$ cat src/rtl/vend_pkg.sv
// Shared definitions for the vending-machine blocks: dispenser state encoding,
// coin values and the millisecond-to-clock-cycle conversion.
package vend_pkg;

    typedef enum logic [1:0] {
        ST_IDLE      = 2'd0,
        ST_COLA_ON   = 2'd1,
        ST_CHANGE_ON = 2'd2,
        ST_GAP       = 2'd3
    } vend_state_t;

    // Coin values in half-coin units.
    localparam int unsigned COIN_HALF = 1;
    localparam int unsigned COIN_ONE  = 2;
    localparam int unsigned COLA_PRICE = 5;

    function automatic int unsigned ms_to_cyc(input int unsigned clk_hz, input int unsigned ms);
        return (clk_hz / 1000) * ms;
    endfunction

endpackage

$ cat src/rtl/vend_ms_timer.sv
// Loadable down-counter; stops at zero and flags it. Load has priority over counting.
module vend_ms_timer #(
    parameter int W = 8
) (
    input  logic         clk,
    input  logic         rst,
    input  logic         load,
    input  logic [W-1:0] load_val,
    output logic [W-1:0] cnt,
    output logic         zero
);

    logic [W-1:0] cnt_q, cnt_d;

    always_comb begin
        cnt_d = cnt_q;
        if (load)
            cnt_d = load_val;
        else if (cnt_q != '0)
            cnt_d = cnt_q - W'(1);
    end

    always_ff @(posedge clk or posedge rst) begin
        if (rst)
            cnt_q <= '0;
        else
            cnt_q <= cnt_d;
    end

    assign cnt  = cnt_q;
    assign zero = (cnt_q == '0);

endmodule

$ cat src/rtl/vend_dispense_seq.sv
// Cola/change solenoid sequencer with request queueing and timed hold/gap phases.
// Define VEND_DISPENSE_RR_EN for round-robin arbitration instead of strict cola priority.
module vend_dispense_seq
    import vend_pkg::*;
#(
    parameter int unsigned CLK_HZ   = 50_000_000,
    parameter int unsigned PULSE_MS = 200,
    parameter int unsigned GAP_MS   = 100,
    parameter int unsigned CNT_W    = 3
) (
    input  logic             sys_clk,
    input  logic             sys_rst,
    input  logic             pi_cola,
    input  logic             pi_change,
    output logic             po_cola_drv,
    output logic             po_change_drv,
    output logic             po_busy,
    output logic             po_overflow,
    output logic [CNT_W-1:0] po_cola_pend,
    output logic [CNT_W-1:0] po_change_pend
);

    localparam int unsigned HOLD_CYC = ms_to_cyc(CLK_HZ, PULSE_MS);
    localparam int unsigned GAP_CYC  = ms_to_cyc(CLK_HZ, GAP_MS);
    localparam int unsigned TMAX     = (HOLD_CYC > GAP_CYC) ? HOLD_CYC : GAP_CYC;
    localparam int          TW       = $clog2(TMAX + 1);
    localparam logic [CNT_W-1:0] PMAX = '1;

    vend_state_t      state_q, state_d;
    logic [CNT_W-1:0] cola_pend_q, cola_pend_d;
    logic [CNT_W-1:0] change_pend_q, change_pend_d;
    logic             ovf_q, ovf_d;
    logic             busy_q, cola_drv_q, change_drv_q;

    logic             tmr_load, tmr_zero;
    logic [TW-1:0]    tmr_val, tmr_cnt;
    logic             launch, pick_cola, pick_change, prefer_cola;
    logic             start_cola, start_change, cola_acc, change_acc;

    vend_ms_timer #(.W(TW)) u_timer (
        .clk      (sys_clk),
        .rst      (sys_rst),
        .load     (tmr_load),
        .load_val (tmr_val),
        .cnt      (tmr_cnt),
        .zero     (tmr_zero)
    );

`ifdef VEND_DISPENSE_RR_EN
    // Set when cola was the last type started; reset value favours cola on the first tie.
    logic last_cola_q, last_cola_d;

    always_comb begin
        last_cola_d = last_cola_q;
        if (start_cola)
            last_cola_d = 1'b1;
        else if (start_change)
            last_cola_d = 1'b0;
    end

    always_ff @(posedge sys_clk or posedge sys_rst) begin
        if (sys_rst)
            last_cola_q <= 1'b0;
        else
            last_cola_q <= last_cola_d;
    end

    assign prefer_cola = ~last_cola_q;
`else
    assign prefer_cola = 1'b1;
`endif

    assign pick_cola   = (cola_pend_q != '0) && ((change_pend_q == '0) || prefer_cola);
    assign pick_change = (change_pend_q != '0) && !pick_cola;
    assign cola_acc    = pi_cola && (cola_pend_q != PMAX);
    assign change_acc  = pi_change && (change_pend_q != PMAX);

    always_comb begin
        state_d      = state_q;
        tmr_load     = 1'b0;
        tmr_val      = '0;
        launch       = 1'b0;
        start_cola   = 1'b0;
        start_change = 1'b0;

        case (state_q)
            ST_IDLE: launch = 1'b1;
            ST_COLA_ON, ST_CHANGE_ON: begin
                if (tmr_zero) begin
                    state_d  = ST_GAP;
                    tmr_load = 1'b1;
                    tmr_val  = TW'(GAP_CYC - 1);
                end
            end
            ST_GAP: begin
                if (tmr_zero) begin
                    state_d = ST_IDLE;
                    launch  = 1'b1;
                end
            end
            default: state_d = ST_IDLE;
        endcase

        // GAP expiry jumps straight into the next dispense when work is queued.
        if (launch && (pick_cola || pick_change)) begin
            state_d      = pick_cola ? ST_COLA_ON : ST_CHANGE_ON;
            tmr_load     = 1'b1;
            tmr_val      = TW'(HOLD_CYC - 1);
            start_cola   = pick_cola;
            start_change = pick_change;
        end

        cola_pend_d = cola_pend_q;
        if (cola_acc && !start_cola)
            cola_pend_d = cola_pend_q + CNT_W'(1);
        else if (!cola_acc && start_cola)
            cola_pend_d = cola_pend_q - CNT_W'(1);

        change_pend_d = change_pend_q;
        if (change_acc && !start_change)
            change_pend_d = change_pend_q + CNT_W'(1);
        else if (!change_acc && start_change)
            change_pend_d = change_pend_q - CNT_W'(1);

        ovf_d = ovf_q | (pi_cola && !cola_acc) | (pi_change && !change_acc);
    end

    always_ff @(posedge sys_clk or posedge sys_rst) begin
        if (sys_rst) begin
            state_q       <= ST_IDLE;
            cola_pend_q   <= '0;
            change_pend_q <= '0;
            ovf_q         <= 1'b0;
            busy_q        <= 1'b0;
            cola_drv_q    <= 1'b0;
            change_drv_q  <= 1'b0;
        end else begin
            state_q       <= state_d;
            cola_pend_q   <= cola_pend_d;
            change_pend_q <= change_pend_d;
            ovf_q         <= ovf_d;
            busy_q        <= (state_d != ST_IDLE) || (cola_pend_d != '0) || (change_pend_d != '0);
            cola_drv_q    <= (state_d == ST_COLA_ON);
            change_drv_q  <= (state_d == ST_CHANGE_ON);
        end
    end

    assign po_cola_drv    = cola_drv_q;
    assign po_change_drv  = change_drv_q;
    assign po_busy        = busy_q;
    assign po_overflow    = ovf_q;
    assign po_cola_pend   = cola_pend_q;
    assign po_change_pend = change_pend_q;

endmodule

$ cat config.mk
export PLATFORM = asap7
export DESIGN_NAME = vend_dispense_seq
export DESIGN_NICKNAME = d
export VERILOG_FILES = /design/src/rtl/vend_pkg.sv /design/src/rtl/vend_ms_timer.sv /design/src/rtl/vend_dispense_seq.sv
export SDC_FILE = /design/constraint.sdc
export NUM_CORES = 1
export LEC_CHECK = 0
export ABC_AREA = 0
export BUFFER_PORTS_ARGS = -buffer_cell BUFx4_ASAP7_75t_R
export CAP_MARGIN = 40
export CORE_MARGIN = 1.5
export CORE_UTILIZATION = 45
export CORNER = WC
export DETAILED_ROUTE_END_ITERATION = 10
export PLACE_DENSITY_LB_ADDON = 0.08
export SLEW_MARGIN = 25
export SYNTH_ARGS = -nofsm -noshare
export SYNTH_HDL_FRONTEND = slang
export SYNTH_SLANG_ARGS = --single-unit
$ cat constraint.sdc
# times in ps, capacitances in fF
create_clock -name sys_clk -period 710 [get_ports sys_clk]
set_input_delay 35.5 -clock sys_clk [delete_from_list [all_inputs] [get_ports sys_clk]]
set_output_delay 35.5 -clock sys_clk [all_outputs]
set_load 2 [all_outputs]
$ cat asap7_excerpts/config.mk
# From asap7/config.mk (excerpt)
# A value set with ?= is a default, which the design's own settings replace.
export DONT_USE_CELLS          = *x1p*_ASAP7* *xp*_ASAP7*
export DONT_USE_CELLS          += SDF* ICG*
export PLACE_DENSITY ?= 0.60
export MIN_ROUTING_LAYER       ?= M2
export MIN_CLK_ROUTING_LAYER   ?= M4
export MAX_ROUTING_LAYER       ?= M7
$ cat asap7_excerpts/tech.lef
# From asap7/lef/asap7_tech_1x_201209.lef (excerpt)
LAYER M1
  TYPE ROUTING ;
  DIRECTION VERTICAL ;
  PITCH 0.036 ;
  WIDTH 0.018 ;
END M1
LAYER M2
  TYPE ROUTING ;
  DIRECTION HORIZONTAL ;
  WIDTH 0.018 ;
  PITCH 0.045 0.036 ;
END M2
LAYER M3
  TYPE ROUTING ;
  DIRECTION VERTICAL ;
  PITCH 0.036 ;
  WIDTH 0.018 ;
END M3
LAYER M4
  TYPE ROUTING ;
  DIRECTION HORIZONTAL ;
  PITCH 0.048 ;
  WIDTH 0.024 ;
END M4
LAYER M5
  TYPE ROUTING ;
  DIRECTION VERTICAL ;
  PITCH 0.048 ;
  WIDTH 0.024 ;
END M5
LAYER M6
  TYPE ROUTING ;
  DIRECTION HORIZONTAL ;
  PITCH 0.064 ;
  WIDTH 0.032 ;
END M6
LAYER M7
  TYPE ROUTING ;
  DIRECTION VERTICAL ;
  PITCH 0.064 ;
  WIDTH 0.032 ;
  TYPE ROUTING ;
  DIRECTION VERTICAL ;
END M7
# From asap7/lef/asap7sc7p5t_28_R_1x_220121a.lef (excerpt)
SITE asap7sc7p5t
  CLASS CORE ;
  SIZE 0.054 BY 0.270 ;
END asap7sc7p5t
$ cat asap7_excerpts/setRC.tcl
# From asap7/setRC.tcl (excerpt)
# kohm/um and fF/um, for estimates until the routed wires are extracted.
set_layer_rc -layer M2 -resistance 4.62311E-02 -capacitance 1.84542E-01
set_layer_rc -layer M3 -resistance 3.63251E-02 -capacitance 1.53955E-01
set_layer_rc -layer M4 -resistance 2.03083E-02 -capacitance 1.89434E-01
set_layer_rc -layer M5 -resistance 1.93005E-02 -capacitance 1.71593E-01
set_layer_rc -layer M6 -resistance 1.18619E-02 -capacitance 1.76146E-01
set_layer_rc -layer M7 -resistance 1.25311E-02 -capacitance 1.47030E-01
set_wire_rc -signal -resistance 3.23151E-02 -capacitance 1.73323E-01
set_wire_rc -clock -resistance 5.13971E-02 -capacitance 1.44549E-01
$ cat asap7_excerpts/cells.lib
/* Parts of the Liberty data used for synthesis and timing (excerpt, values as in the source). It
   holds, for a selection of cell families, the type with the most total area after synthesis of the
   first run. It also covers part of the worst setup path after synthesis of the first run. Some of
   that path's arcs have their delay table, with only the index points near the path's slews and
   loads. Where several tables fit an arc's edges, the slowest sets its delay; tables that set no
   delay on this path are left out. Units and nominal conditions, the same in each file, are given
   once. Everything else is left out. */
/* asap7/lib/NLDM/asap7sc7p5t_INVBUF_RVT_SS_nldm_220122.lib.gz */
library (asap7sc7p5t_INVBUF_RVT_SS_nldm_211120) {
  delay_model : table_lookup;
  capacitive_load_unit (1,ff);
  leakage_power_unit : "1pW";
  time_unit : "1ps";
  voltage_unit : "1V";
  nom_temperature : 100;
  nom_voltage : 0.63;
  operating_conditions (PVT_0P63V_100C) {
    process : 1;
    temperature : 100;
    voltage : 0.63;
  }
  lu_table_template (delay_template_7x7_x1) {
    variable_1 : input_net_transition;
    variable_2 : total_output_net_capacitance;
  }
  cell (BUFx3_ASAP7_75t_R) {
    area : 0.08748;
    pin (Y) {
      direction : output;
      function : "A";
      max_capacitance : 92.16;
      timing () {
        related_pin : "A";
        timing_sense : positive_unate;
        timing_type : combinational;
        cell_rise (delay_template_7x7_x1) {
          index_1 ("20, 40, 80, 160");
          index_2 ("5.76, 11.52");
          values ( \
            "37.5719, 50.2205", \
            "44.2903, 56.9299", \
            "54.324, 67.0602", \
            "68.4197, 81.1013" \
          );
        }
      }
    }
    pin (A) {
      direction : input;
      capacitance : 0.587707;
    }
  }
}
/* asap7/lib/NLDM/asap7sc7p5t_OA_RVT_SS_nldm_211120.lib.gz */
library (asap7sc7p5t_OA_RVT_SS_nldm_211120) {
  lu_table_template (delay_template_7x7_x1) {
    variable_1 : input_net_transition;
    variable_2 : total_output_net_capacitance;
  }
  cell (OA21x2_ASAP7_75t_R) {
    area : 0.10206;
    pin (Y) {
      direction : output;
      function : "(A1 * B) + (A2 * B)";
      max_capacitance : 92.16;
      timing () {
        related_pin : "A2";
        timing_sense : positive_unate;
        timing_type : combinational;
        cell_fall (delay_template_7x7_x1) {
          index_1 ("5, 10, 20, 40");
          index_2 ("1.44, 2.88");
          values ( \
            "36.3542, 41.6425", \
            "37.5115, 42.8057", \
            "40.2472, 45.5464", \
            "46.4492, 51.7218" \
          );
        }
      }
    }
    pin (A1) {
      direction : input;
      capacitance : 0.513005;
    }
    pin (A2) {
      direction : input;
      capacitance : 0.542924;
    }
    pin (B) {
      direction : input;
      capacitance : 0.531608;
    }
  }
}
/* asap7/lib/NLDM/asap7sc7p5t_SEQ_RVT_SS_nldm_220123.lib */
library (asap7sc7p5t_SEQ_RVT_SS_nldm_220123) {
  lu_table_template (delay_template_7x7) {
    variable_1 : input_net_transition;
    variable_2 : total_output_net_capacitance;
  }
  cell (DFFASRHQNx1_ASAP7_75t_R) {
    area : 0.37908;
    leakage_power () {
      value : 4004.39;
    }
    pin (QN) {
      direction : output;
      function : "IQN";
      max_capacitance : 46.08;
      timing () {
        related_pin : "CLK";
        timing_sense : non_unate;
        timing_type : rising_edge;
        cell_rise (delay_template_7x7) {
          index_1 ("5, 10");
          index_2 ("2.88, 5.76, 11.52");
          values ( \
            "97.0244, 119.339, 158.132", \
            "98.8772, 121.191, 159.987" \
          );
        }
      }
    }
    pin (CLK) {
      direction : input;
      capacitance : 0.433982;
    }
    pin (D) {
      direction : input;
      capacitance : 0.527811;
    }
    pin (RESETN) {
      direction : input;
      capacitance : 0.704025;
    }
    pin (SETN) {
      direction : input;
      capacitance : 1.02641;
    }
    ff (IQN,IQNN) {
      clear : "!SETN";
      clocked_on : "CLK";
      next_state : "!D";
      preset : "!RESETN";
    }
  }
}
/* asap7/lib/NLDM/asap7sc7p5t_SIMPLE_RVT_SS_nldm_211120.lib.gz */
library (asap7sc7p5t_SIMPLE_RVT_SS_nldm_211120) {
  lu_table_template (delay_template_7x7_x1) {
    variable_1 : input_net_transition;
    variable_2 : total_output_net_capacitance;
  }
  cell (AND3x1_ASAP7_75t_R) {
    area : 0.08748;
    leakage_power () {
      value : 1507.8;
    }
    pin (Y) {
      direction : output;
      function : "(A * B * C)";
      max_capacitance : 46.08;
      timing () {
        related_pin : "B";
        timing_sense : positive_unate;
        timing_type : combinational;
        cell_rise (delay_template_7x7_x1) {
          index_1 ("20, 40");
          index_2 ("2.88, 5.76");
          values ( \
            "53.491, 72.458", \
            "58.1606, 77.1528" \
          );
        }
      }
      timing () {
        related_pin : "C";
        timing_sense : positive_unate;
        timing_type : combinational;
        cell_rise (delay_template_7x7_x1) {
          index_1 ("20, 40, 80");
          index_2 ("0.72, 1.44, 2.88");
          values ( \
            "37.4584, 43.3285, 53.571", \
            "41.2338, 47.1267, 57.3482", \
            "47.3412, 53.3992, 63.8947" \
          );
        }
      }
    }
    pin (A) {
      direction : input;
      capacitance : 0.548668;
    }
    pin (B) {
      direction : input;
      capacitance : 0.511133;
    }
    pin (C) {
      direction : input;
      capacitance : 0.510343;
    }
  }
  cell (XNOR2x2_ASAP7_75t_R) {
    area : 0.16038;
    leakage_power () {
      value : 3279.96;
    }
    pin (Y) {
      direction : output;
      function : "(A * B) + (!A * !B)";
      max_capacitance : 92.16;
      timing () {
        related_pin : "B";
        timing_sense : negative_unate;
        timing_type : combinational;
        when : "!A";
        cell_fall (delay_template_7x7_x1) {
          index_1 ("20, 40");
          index_2 ("1.44, 2.88");
          values ( \
            "55.9515, 61.5495", \
            "61.3654, 66.9726" \
          );
        }
      }
    }
    pin (A) {
      direction : input;
      capacitance : 0.902191;
    }
    pin (B) {
      direction : input;
      capacitance : 0.858791;
    }
  }
}
[The excerpt's cells in the synthesized netlist of the first run]
Instances and area
  DFFASRHQNx1: number 36, area of all instances 13.647 sq um
  AND3x1: number 22, area of all instances 1.925 sq um
  XNOR2x2: number 11, area of all instances 1.764 sq um
  OA21x2: number 8, area of all instances 0.816 sq um
  BUFx3: number 3, area of all instances 0.262 sq um
  types not in the excerpt (28): number 119, area of all instances 11.883 sq um
  all cells: number 199, area of all instances 30.297 sq um

[Worst setup path after synthesis of the first run, arc by arc]
No wires, ideal clock.
Start of the path
  kind: register -> register
  clock arrival at the launching flip-flop: 0.0 ps
Arc by arc
  DFFASRHQNx1: arc CLK to QN, edge in and out rise to rise, slew at the input 0.0 ps, output load 3.46 fF, arc delay 99.7 ps
  AND5x2: arc B to Y, edge in and out rise to rise, slew at the input 70.0 ps, output load 2.77 fF, arc delay 71.4 ps
  AND3x1: arc C to Y, edge in and out rise to rise, slew at the input 35.9 ps, output load 2.81 fF, arc delay 56.1 ps
  BUFx3: arc A to Y, edge in and out rise to rise, slew at the input 49.2 ps, output load 6.65 fF, arc delay 48.5 ps
  AND3x1: arc B to Y, edge in and out rise to rise, slew at the input 38.1 ps, output load 3.21 fF, arc delay 59.9 ps
  AND3x1: arc C to Y, edge in and out rise to rise, slew at the input 54.7 ps, output load 0.86 fF, arc delay 44.6 ps
  XNOR2x2: arc B to Y, edge in and out rise to fall, slew at the input 23.5 ps, output load 0.54 fF, arc delay 53.4 ps
  OA21x2: arc A2 to Y, edge in and out fall to fall, slew at the input 15.0 ps, output load 0.52 fF, arc delay 35.5 ps
End of the path
  arrival time: 469.2 ps
  data required time: 698.1 ps
  slack: 228.9 ps

==> results.cfg, run 1 <==
[run_status]
outcome = finished, final reports clean

[global_route]
overflow = 0
grt_max_degree = 37
grtUsageTotal = 0.05387
grt_pass1_wl_um = 869
grt_pass1_vias = 1794

[drt]
antenna_left = 0
first_pass_iters = 3
drt_wl_total_um = 518
vias = 2022
via_per_inst = 6.565
first_iter_violations = 88
avgRoutedWirePerCell_um = 1.682
drc = 0

[synth]
ys_seq_area_frac = 0.4504
netlist.area_leader.share = 0.4504
synth_area_leaders = DFFASRHQNx1 45%, AND3x1 6.4%, XNOR2x2 5.8%, AOI21x1 4.2%, AO21x1 3.2%
ys_ff_latch = 36
synthDistinctLibCells = 33
async_flop_share = 1.000
yosys_warnings = 1
ys_dominant_reg_cell = DFFASRHQNx1
netlist_instances = 199
syn_area_per_cell_um2 = 0.1522
synth_top_area_cell = DFFASRHQNx1
syn_area_um2 = 30.30

[floorplanning]
rows = 29
die_h_um = 11.21
start_util = 0.4745
die_w_um = 11.21
io_pins = 14
core_area_um2 = 63.85
die_area_um2 = 125.6

[pwr]
finalPower_w = 0.00007994
power_density_nw_per_um2 = 2279
ir_drop_v = 0.0005925
leakagePower_nw = 375.0

[setup_path]
reg2reg_slack_ps = 137
crit_arrival_ps = 624
cp-startpoint = u_timer.cnt[1]
worst-setup-path-type = flop to flop
crit_path_start_kind = flop
r2r_cells = 6
critPathMaxFanout = 16
reg2reg_from = u_timer.cnt[1]
r2r-end = po_cola_pend[1]
endpoint_kind = flop
cp_data_required_time_ps = 761

[hold_path]
worst_hold_path_type = primary input to async pin

[clocking]
post_cts_resized = 0
hold_buffers = 0
cts_setup_buffers = 0
clk_pin_slew_ps = 49
clk_latency_ps = 77
cts_buffers = 5
cts.sinks = 36
cts-root-buf = BUFx2
cts_tree = done
clk_path_buf_depth = 2
cts_max_level = 2

[sta]
tns_ps = 0
final_hold_viol_count = 0
final_max_slew_viol_count = 0
grt_setup_unrepaired = no
slew-limit-headroom = 0.5009
fmax_ghz = 1.745
fin_crit_ps = 572.9
worst_pin_slew_ps = 159.7
final.period_utilization = 0.8069
fin_worst_skew_ps = 7.872
setup_violations = 0
worst_hold_slack_ps = 23.51

[placement]
place_congestion = 0.5356
port-buffer-count = 13
dp_hpwl_um = 384
dp_cells = 299

[layout]
syn2layout_area_growth_pct = 15.79
final_cells = 308
n_antenna_cell = 0
final_nets = 253
drive_above_1_share = 0.2800
utilization = 0.5494
fill_cells = 348
final_cell_mix = 36 x DFFASRHQNx1, 36 x TIEHIx1, 22 x AND3x1, 18 x INVx1, 13 x BUFx4

[run]
cap_violations = 0
-- cell type report --
| class | count | area, µm² | share of cell area |
|---|---|---|---|
| inverter | 19 | 0.8602 | 0.02452 |
| multi-input combinational | 137 | 15.22 | 0.4339 |
| sequential | 36 | 13.65 | 0.3890 |
| tie | 36 | 1.575 | 0.04489 |
| tap | 58 | 1.691 | 0.04821 |
| timing repair buffer | 14 | 1.400 | 0.03990 |
| clock buffer | 8 | 0.6853 | 0.01953 |
-- state kept, by name, summed over array words and instances, names as in the netlist --
| name | count |
|---|---|
| po_overflow | 1 |
| state_q | 2 |
| u_timer.cnt | 24 |
| po_change_drv | 1 |
| po_change_pend | 3 |
| po_busy | 1 |
| po_cola_pend | 3 |
| po_cola_drv | 1 |
-- critical path, stage by stage (launching register included) --
cell	delay, ps
DFFASRHQNx1	118
AND5x2	75
AND3x1	104
AO31x2	75
AND2x2	82
AND4x1	59
AO221x1	31
-- routing by layer --
metal  vias to the layer above  routed length (µm)  global-route usage  share of wire
M4                          18                  32             0.01485          0.062
M3                          86                 252              0.1041           0.49
M2                        1148                 216              0.1251           0.42
M7                           -                   0                   0              0
M1                         770                   -                   -              -
M5                           0                  17             0.01867          0.033
M6                           0                   0                   0              0
-- stage by stage --
step,worst slack (ps),cell area (µm²)
after floorplan,228.9,31.83
after global placement,153.1,34.31
after detailed placement,143.9,34.31
after CTS,136.4,34.99
after global routing,114.5,35.08
final,137.1,35.08
-- cells in the mapped netlist (2+ instances only) --
| cell | instances |
|---|---|
| AO21x1 | 11 |
| AND3x1 | 22 |
| NAND3x1 | 3 |
| INVx1 | 19 |
| AOI21x1 | 11 |
| BUFx3 | 3 |
| AOI211x1 | 2 |
| XNOR2x2 | 11 |
| OR2x2 | 7 |
| DFFASRHQNx1 | 36 |
| AND5x1 | 2 |
| BUFx2 | 2 |
| OA211x2 | 4 |
| OR3x1 | 8 |
| AND4x1 | 8 |
| AO221x1 | 3 |
| AO22x1 | 2 |
| NAND2x1 | 7 |
| AND2x2 | 9 |
| AO32x1 | 2 |
| OAI21x1 | 3 |
| AND5x2 | 2 |
| OA21x2 | 8 |
| NOR2x1 | 4 |
| XOR2x2 | 2 |
-- cells by family (layout without fill, tap and decap cells) --
family | count (synthesis) | count (layout) | share of synthesized area
AOI/OAI and AO/OA | 48 | 48 | 0.1829
xor gates and xnor gates | 13 | 13 | 0.06882
buffers and inverters | 25 | 41 | 0.04572
DFF | 36 | 36 | 0.4504
other | 1 | 36 | 0.001444
and+or+nand+nor | 76 | 76 | 0.2507
-- worst max path at each step --
stage	slack, ps	endpoint	cells past startpoint
CTS	136	po_busy	6
detailed placement	144	po_cola_pend[1]	6
floorplan	229	u_timer.cnt[19]	7
global placement	153	po_cola_pend[1]	6
finish	137	po_cola_pend[1]	6
global route	114	po_busy	6
-- power by group --
part | switching [W] | internal (W) | total, W
Clock | 0.0000143 | 0.0000114 | 0.0000257
Combinational | 0.00000727 | 0.00000730 | 0.0000148
Sequential | 0.00000205 | 0.0000372 | 0.0000394
Total | 0.0000236 | 0.0000560 | 0.0000799
(Power assumes the default switching activity.)
==> run 2: changes to the inputs <==
==> constraint.sdc (replaced) <==
# times in ps, capacitances in fF
create_clock -name sys_clk -period 510 [get_ports sys_clk]
set_input_delay 25.5 -clock sys_clk [delete_from_list [all_inputs] [get_ports sys_clk]]
set_output_delay 25.5 -clock sys_clk [all_outputs]
set_load 2 [all_outputs]
==> run 2 against run 1 <==
Effect of this change: die area unchanged; clock power increased by 51%; first-iteration DRC count shrank 48%; non-clock buffer count rose by 26; core utilization rose by 3.3 points; cell area is 6.0% higher; global-route usage grew 0.64 points; sequential share of layout area decreased by 2.2 points; sequential power up 38%; fmax rose by 16%; count of clock-buffer cells in the layout is 2 lower; worst hold slack worse by 15 ps.
==> results.cfg, run 2 (synthesis results as in run 1) <==
[run_status]
outcome = finished, final reports clean

[placement]
place_congestion = 0.5429
dp_hpwl_um = 445.2
port-buffer-count = 13

[clocking]
clk_pin_slew_ps = 57
clk_latency_ps = 81
cts.sinks = 36
cts_buffers = 5
cts-root-buf = BUFx2
clk_path_buf_depth = 2
cts_max_level = 2
cts_tree = done

[layout]
drive_above_1_share = 0.3478
syn2layout_area_growth_pct = 22.72
utilization = 0.5823
final_nets = 279
n_antenna_cell = 0
largest_reg_flops = 24
final_cell_mix = 36 x DFFASRHQNx1, 36 x TIEHIx1, 28 x BUFx2, 22 x AND3x1, 18 x INVx1

[drt]
via_per_inst = 6.542
drc = 0
drt_wl_total_um = 574
first_pass_iters = 2
wl_m2_um = 236
first_iter_violations = 46
m4_length_um = 39
m3_length_um = 283
antenna_left = 0
vias = 2185
avgRoutedWirePerCell_um = 1.719

[setup_path]
slowest_stage = DFFASRHQNx1
max_stage_delay_ps = 111
path_depth = 7
worst-setup-path-type = flop to flop
r2r_cells = 7
crit_arrival_ps = 574
cp_data_required_time_ps = 589
worstPathCellList = AND4x1 -> AND5x2 -> AO31x2 -> AND2x2 -> BUFx3 -> NOR3x1 -> AO21x1
endpoint_kind = flop
crit_family = simple AND/OR/NAND/NOR gates
crit_path_start_kind = flop
critPathMaxFanout = 9
critPathBufInv = 1

[sta]
fin_crit_ps = 494.7
worst_pin_slew_ps = 121.1
setup_violations = 0
fmax_ghz = 2.021
final.period_utilization = 0.9701
final_hold_viol_count = 0
fin_worst_skew_ps = 8.632
grt_setup_unrepaired = no
slew-limit-headroom = 0.6216
final_max_slew_viol_count = 0
tns_ps = 0

[run]
cap_violations = 0

[floorplanning]
io_pins = 14
die_area_um2 = 125.6
die_w_um = 11.21
rows = 29
core_area_um2 = 63.85
start_util = 0.4745
die_h_um = 11.21

[global_route]
grt_max_degree = 14
gr-usage-m2 = 0.1437
grt_pass1_vias = 1944
m3_usage = 0.1165
top_usage_layer = M2
use_m4 = 0.01743
grt_pass1_wl_um = 961
overflow = 0
grtUsageTotal = 0.06026

[hold_path]
worst_hold_path_type = primary input to flop
min_path_cells = 3

[pwr]
leakagePower_nw = 431.7
ir_drop_v = 0.0008021
power_density_nw_per_um2 = 3091
finalPower_w = 0.0001149
[run 2: through the flow]
step           hold slack [ps]  area (µm²)  std cells  setup WS (ps)
6_report                 8.160       37.18        334          15.25
5_1_grt                  1.580       37.18        334         0.1880
4_1_cts                  6.362       37.16        334          7.924
3_5_place_dp             66.13       36.29        324          16.69
3_3_place_gp             89.68       36.00        322          27.63
2_1_floorplan            61.66       31.83        234          28.91
[run 2: per-layer routing]
| metal | part of all wire | vias to the layer above |
|---|---|---|
| M4 | 0.068 | 18 |
| M3 | 0.49 | 115 |
| M7 | 0 | - |
| M2 | 0.41 | 1230 |
| M1 | - | 822 |
| M5 | 0.024 | 0 |
| M6 | 0 | 0 |
[run 2: area by class of cell]
class | instances | area [µm²]
timing repair buffer | 40 | 3.470
sequential | 36 | 13.65
inverter | 19 | 0.8456
tap | 58 | 1.691
clock buffer | 6 | 0.5686
tie | 36 | 1.575
fill | 349 | 26.67
clock inverter | 2 | 0.1604
multi-input combinational | 137 | 15.22
[run 2: path summary, 6_finish.rpt]
kind | from | end | slack (ps)
max | u_timer.cnt[10] | u_timer.cnt[8] | 15
max in group asynchronous | sys_rst | u_timer.cnt[3] | 395
min in group asynchronous | sys_rst | po_cola_pend[0] | 18
max reg2reg | u_timer.cnt[10] | u_timer.cnt[8] | 15
min reg2reg | u_timer.cnt[23] | u_timer.cnt[23] | 89
min | pi_cola | po_cola_pend[1] | 8
[run 2: power by group]
part           switching (W)  total [W]  internal (W)
clock network      0.0000231  0.0000389     0.0000158
logic              0.0000106  0.0000217     0.0000108
registers         0.00000253  0.0000544     0.0000518
total              0.0000362   0.000115     0.0000783
[run 2: tightest hold or removal path, delay by kind of cell]
family | cells | cell delay (ps)
buffers and inverters | 1 | 37
AO/OA/AOI/OAI | 1 | 34
AND/OR/NAND/NOR | 1 | 25
[run 2: timing repair]
action	in CTS	in global routing
hold buffers	2	0
setup buffers	0	0
endpoints found under the setup margin	0	2
gates resized for setup	0	1
endpoints found under the hold margin	10	0
==> run 3: changes to the inputs <==
--- a/config.mk
+++ b/config.mk
@@ -5,7 +5,7 @@
 export SDC_FILE = /design/constraint.sdc
 export NUM_CORES = 1
 export LEC_CHECK = 0
-export ABC_AREA = 0
+export ABC_AREA = 1
 export BUFFER_PORTS_ARGS = -buffer_cell BUFx4_ASAP7_75t_R
 export CAP_MARGIN = 40
 export CORE_MARGIN = 1.5
==> run 3 against run 2 <==
Effect of this change: global-route usage shrank 1.2 points; cell count grew 8.4%; core utilization shrank 0.53 points; die area grew 3.7%; critical path type unchanged; critical endpoint is now u_timer.cnt[18]; largest power group is now combinational cells.
==> results.cfg, run 3 <==
[run_status]
outcome = finished, final reports clean

[sta]
fin_crit_ps = 486.4
worst_hold_slack_ps = 21.04
tns_ps = 0
worst_pin_slew_ps = 97.02
final_max_slew_viol_count = 0
final_hold_viol_count = 0
setup_violations = 0
fmax_ghz = 2.056
grt_setup_unrepaired = no
slew-limit-headroom = 0.6968
final.period_utilization = 0.9538
fin_worst_skew_ps = 7.956

[synth]
ys_ff_latch = 36
syn_area_um2 = 31.81
synth_top_area_cell = DFFASRHQNx1
netlist.area_leader.share = 0.4290
ys_dominant_reg_cell = DFFASRHQNx1
netlist_instances = 220
synth_area_leaders = DFFASRHQNx1 43%, NOR2x1 7.1%, NAND2x1 6.6%, XNOR2x2 5.5%, AO21x1 4.9%
ys_seq_area_frac = 0.4290
synthDistinctLibCells = 30
yosysMostFrequentCell = DFFASRHQNx1
async_flop_share = 1.000
synthTopCellsByCount = 36 x DFFASRHQNx1, 26 x NOR2x1, 24 x NAND2x1
yosys_warnings = 1
syn_area_per_cell_um2 = 0.1446

[hold_path]
worst_hold_path_type = primary input to flop

[clocking]
clk_pin_slew_ps = 47
clk_path_buf_depth = 2
cts-root-buf = BUFx2
cts_tree = done
cts.sinks = 36
cts_max_level = 2
cts_buffers = 5
clk_latency_ps = 76

[pwr]
seqPwrFrac = 0.369
swShare = 0.3784
leakagePower_nw = 451.8
power_density_nw_per_um2 = 4216
combPwrFrac = 0.413
clkPwrFrac = 0.218
power.internal_w = 0.0001021
switchingPower_w = 0.00006240
ir_drop_v = 0.001399

[layout]
final_nets = 306
fill_cells = 381
n_antenna_cell = 0
drive_above_1_share = 0.3642
multi_input_area_um2 = 16.02
register_area_um2 = 13.65
final_common_cell = BUFx2
fin_area_um2 = 39.12
final_cell_mix = 37 x BUFx2, 36 x DFFASRHQNx1, 36 x TIEHIx1, 25 x NOR2x1, 24 x NAND2x1
syn2layout_area_growth_pct = 22.96
largest_reg_flops = 24

[setup_path]
crit_path_start_kind = flop
reg2reg_slack_ps = 24
r2r_cells = 10
endpoint_kind = flop
r2r-end = u_timer.cnt[18]
reg2reg_from = po_cola_pend[1]
cp-startpoint = po_cola_pend[1]
critPathMaxFanout = 8
crit_arrival_ps = 536
cp_data_required_time_ps = 559
worst-setup-path-type = flop to flop
endpoint = u_timer.cnt[18]

[floorplanning]
core_area_um2 = 67.80
die_area_um2 = 130.1
io_pins = 14
start_util = 0.4693
rows = 30
die_w_um = 11.41
die_h_um = 11.41

[global_route]
grt_pass1_wl_um = 846
grt_max_degree = 16
grtUsageTotal = 0.04837
overflow = 0
grt_pass1_vias = 1948

[placement]
dp_hpwl_um = 407.5
port-buffer-count = 13
place_congestion = 0.5618
dpl_cell_area_um2 = 37.91

[run]
cap_violations = 0

[drt]
via_per_inst = 5.550
drc = 0
vias = 2009
first_pass_iters = 3
first_iter_violations = 32
drt_wl_total_um = 503
avgRoutedWirePerCell_um = 1.390
antenna_left = 0
==> run 3: cell count changes after synthesis, moves of 7 or more <==
| cell | delta |
|---|---|
| NAND2x1 | +17 |
| NOR2x1 | +22 |
| AO21x1 | +7 |
| AND4x1 | -7 |
| NAND2x2 | +9 |
| OR3x1 | -8 |
| AND3x1 | -13 |
==> run 3: how the worst min path moves through the flow <==
stage | start | end | slack [ps] | cells after the start
2_1_floorplan | pi_change | po_overflow | 42 | 1
3_3_place_gp | pi_change | po_overflow | 82 | 2
3_5_place_dp | sys_rst | u_timer.cnt[14] | 67 | 2
4_1_cts | pi_cola | po_overflow | 20 | 3
5_1_grt | pi_cola | po_overflow | 19 | 3
6_report | pi_cola | po_overflow | 21 | 3
==> run 3: cell families (layout without fill, tap and decap cells) <==
kind of cell	Yosys count	after routing	share of synthesized area
and+or+nand+nor	89	89	0.2896
xor gates and xnor gates	14	14	0.07104
AOI/OAI and AO/OA	43	43	0.1412
other	1	36	0.001375
buffers and inverters	37	84	0.06783
DFF	36	36	0.4290
==> run 3: worst max-delay path, stage by stage (launching register included) <==
cell and delay (ps):
DFFASRHQNx1 114, NAND2x2 37, NOR2x2 26, INVx4 23
OA21x2 43, OAI21x1 36, BUFx3 53, NAND2x2 26
INVx2 15, NAND2x1 35, OA211x2 50
==> run 3: through the flow <==
step,total power [W],cells,setup slack [ps],utilization
finish,0.0001649,362,23.59,0.5770
global route,0.0001713,362,4.698,0.5770
CTS,0.0001664,359,7.391,0.5729
global placement,0.0001301,346,26.99,0.5540
detailed placement,0.0001308,348,16.39,0.5591
floorplan,0.0001141,255,0.3931,-
==> run 3: final cells by class <==
cell class	count	share of cell area
clock buffer	7	0.01640
inverter	30	0.03727
multi-input combinational	146	0.4096
sequential	36	0.3489
tap	60	0.04473
tie	36	0.04025
timing repair buffer	47	0.1029
==> run 3: power groups by stage <==
stage	Sequential, W	Clock, W	Combinational, W
2_1_floorplan	0.0000642	0	0.0000499
3_3_place_gp	0.0000625	0	0.0000676
3_5_place_dp	0.0000625	0	0.0000682
4_1_cts	0.0000609	0.0000367	0.0000688
5_1_grt	0.0000612	0.0000383	0.0000718
6_report	0.0000608	0.0000360	0.0000681
==> run 3: what timing repair did <==
item	CTS	global route
hold endpoints to repair	13	0
setup endpoints to repair	0	7
resized for setup	0	1
setup buffers	0	3
hold buffers	4	0
==> run 3: layer usage <==
layer  track usage  vias up  wire [µm]
M4         0.01524       11         28
M2          0.1032     1123        193
M5         0.01202        0          9
M1               -      814          -
M6               0        0          0
M3          0.1033       61        271
M7               0        -          0
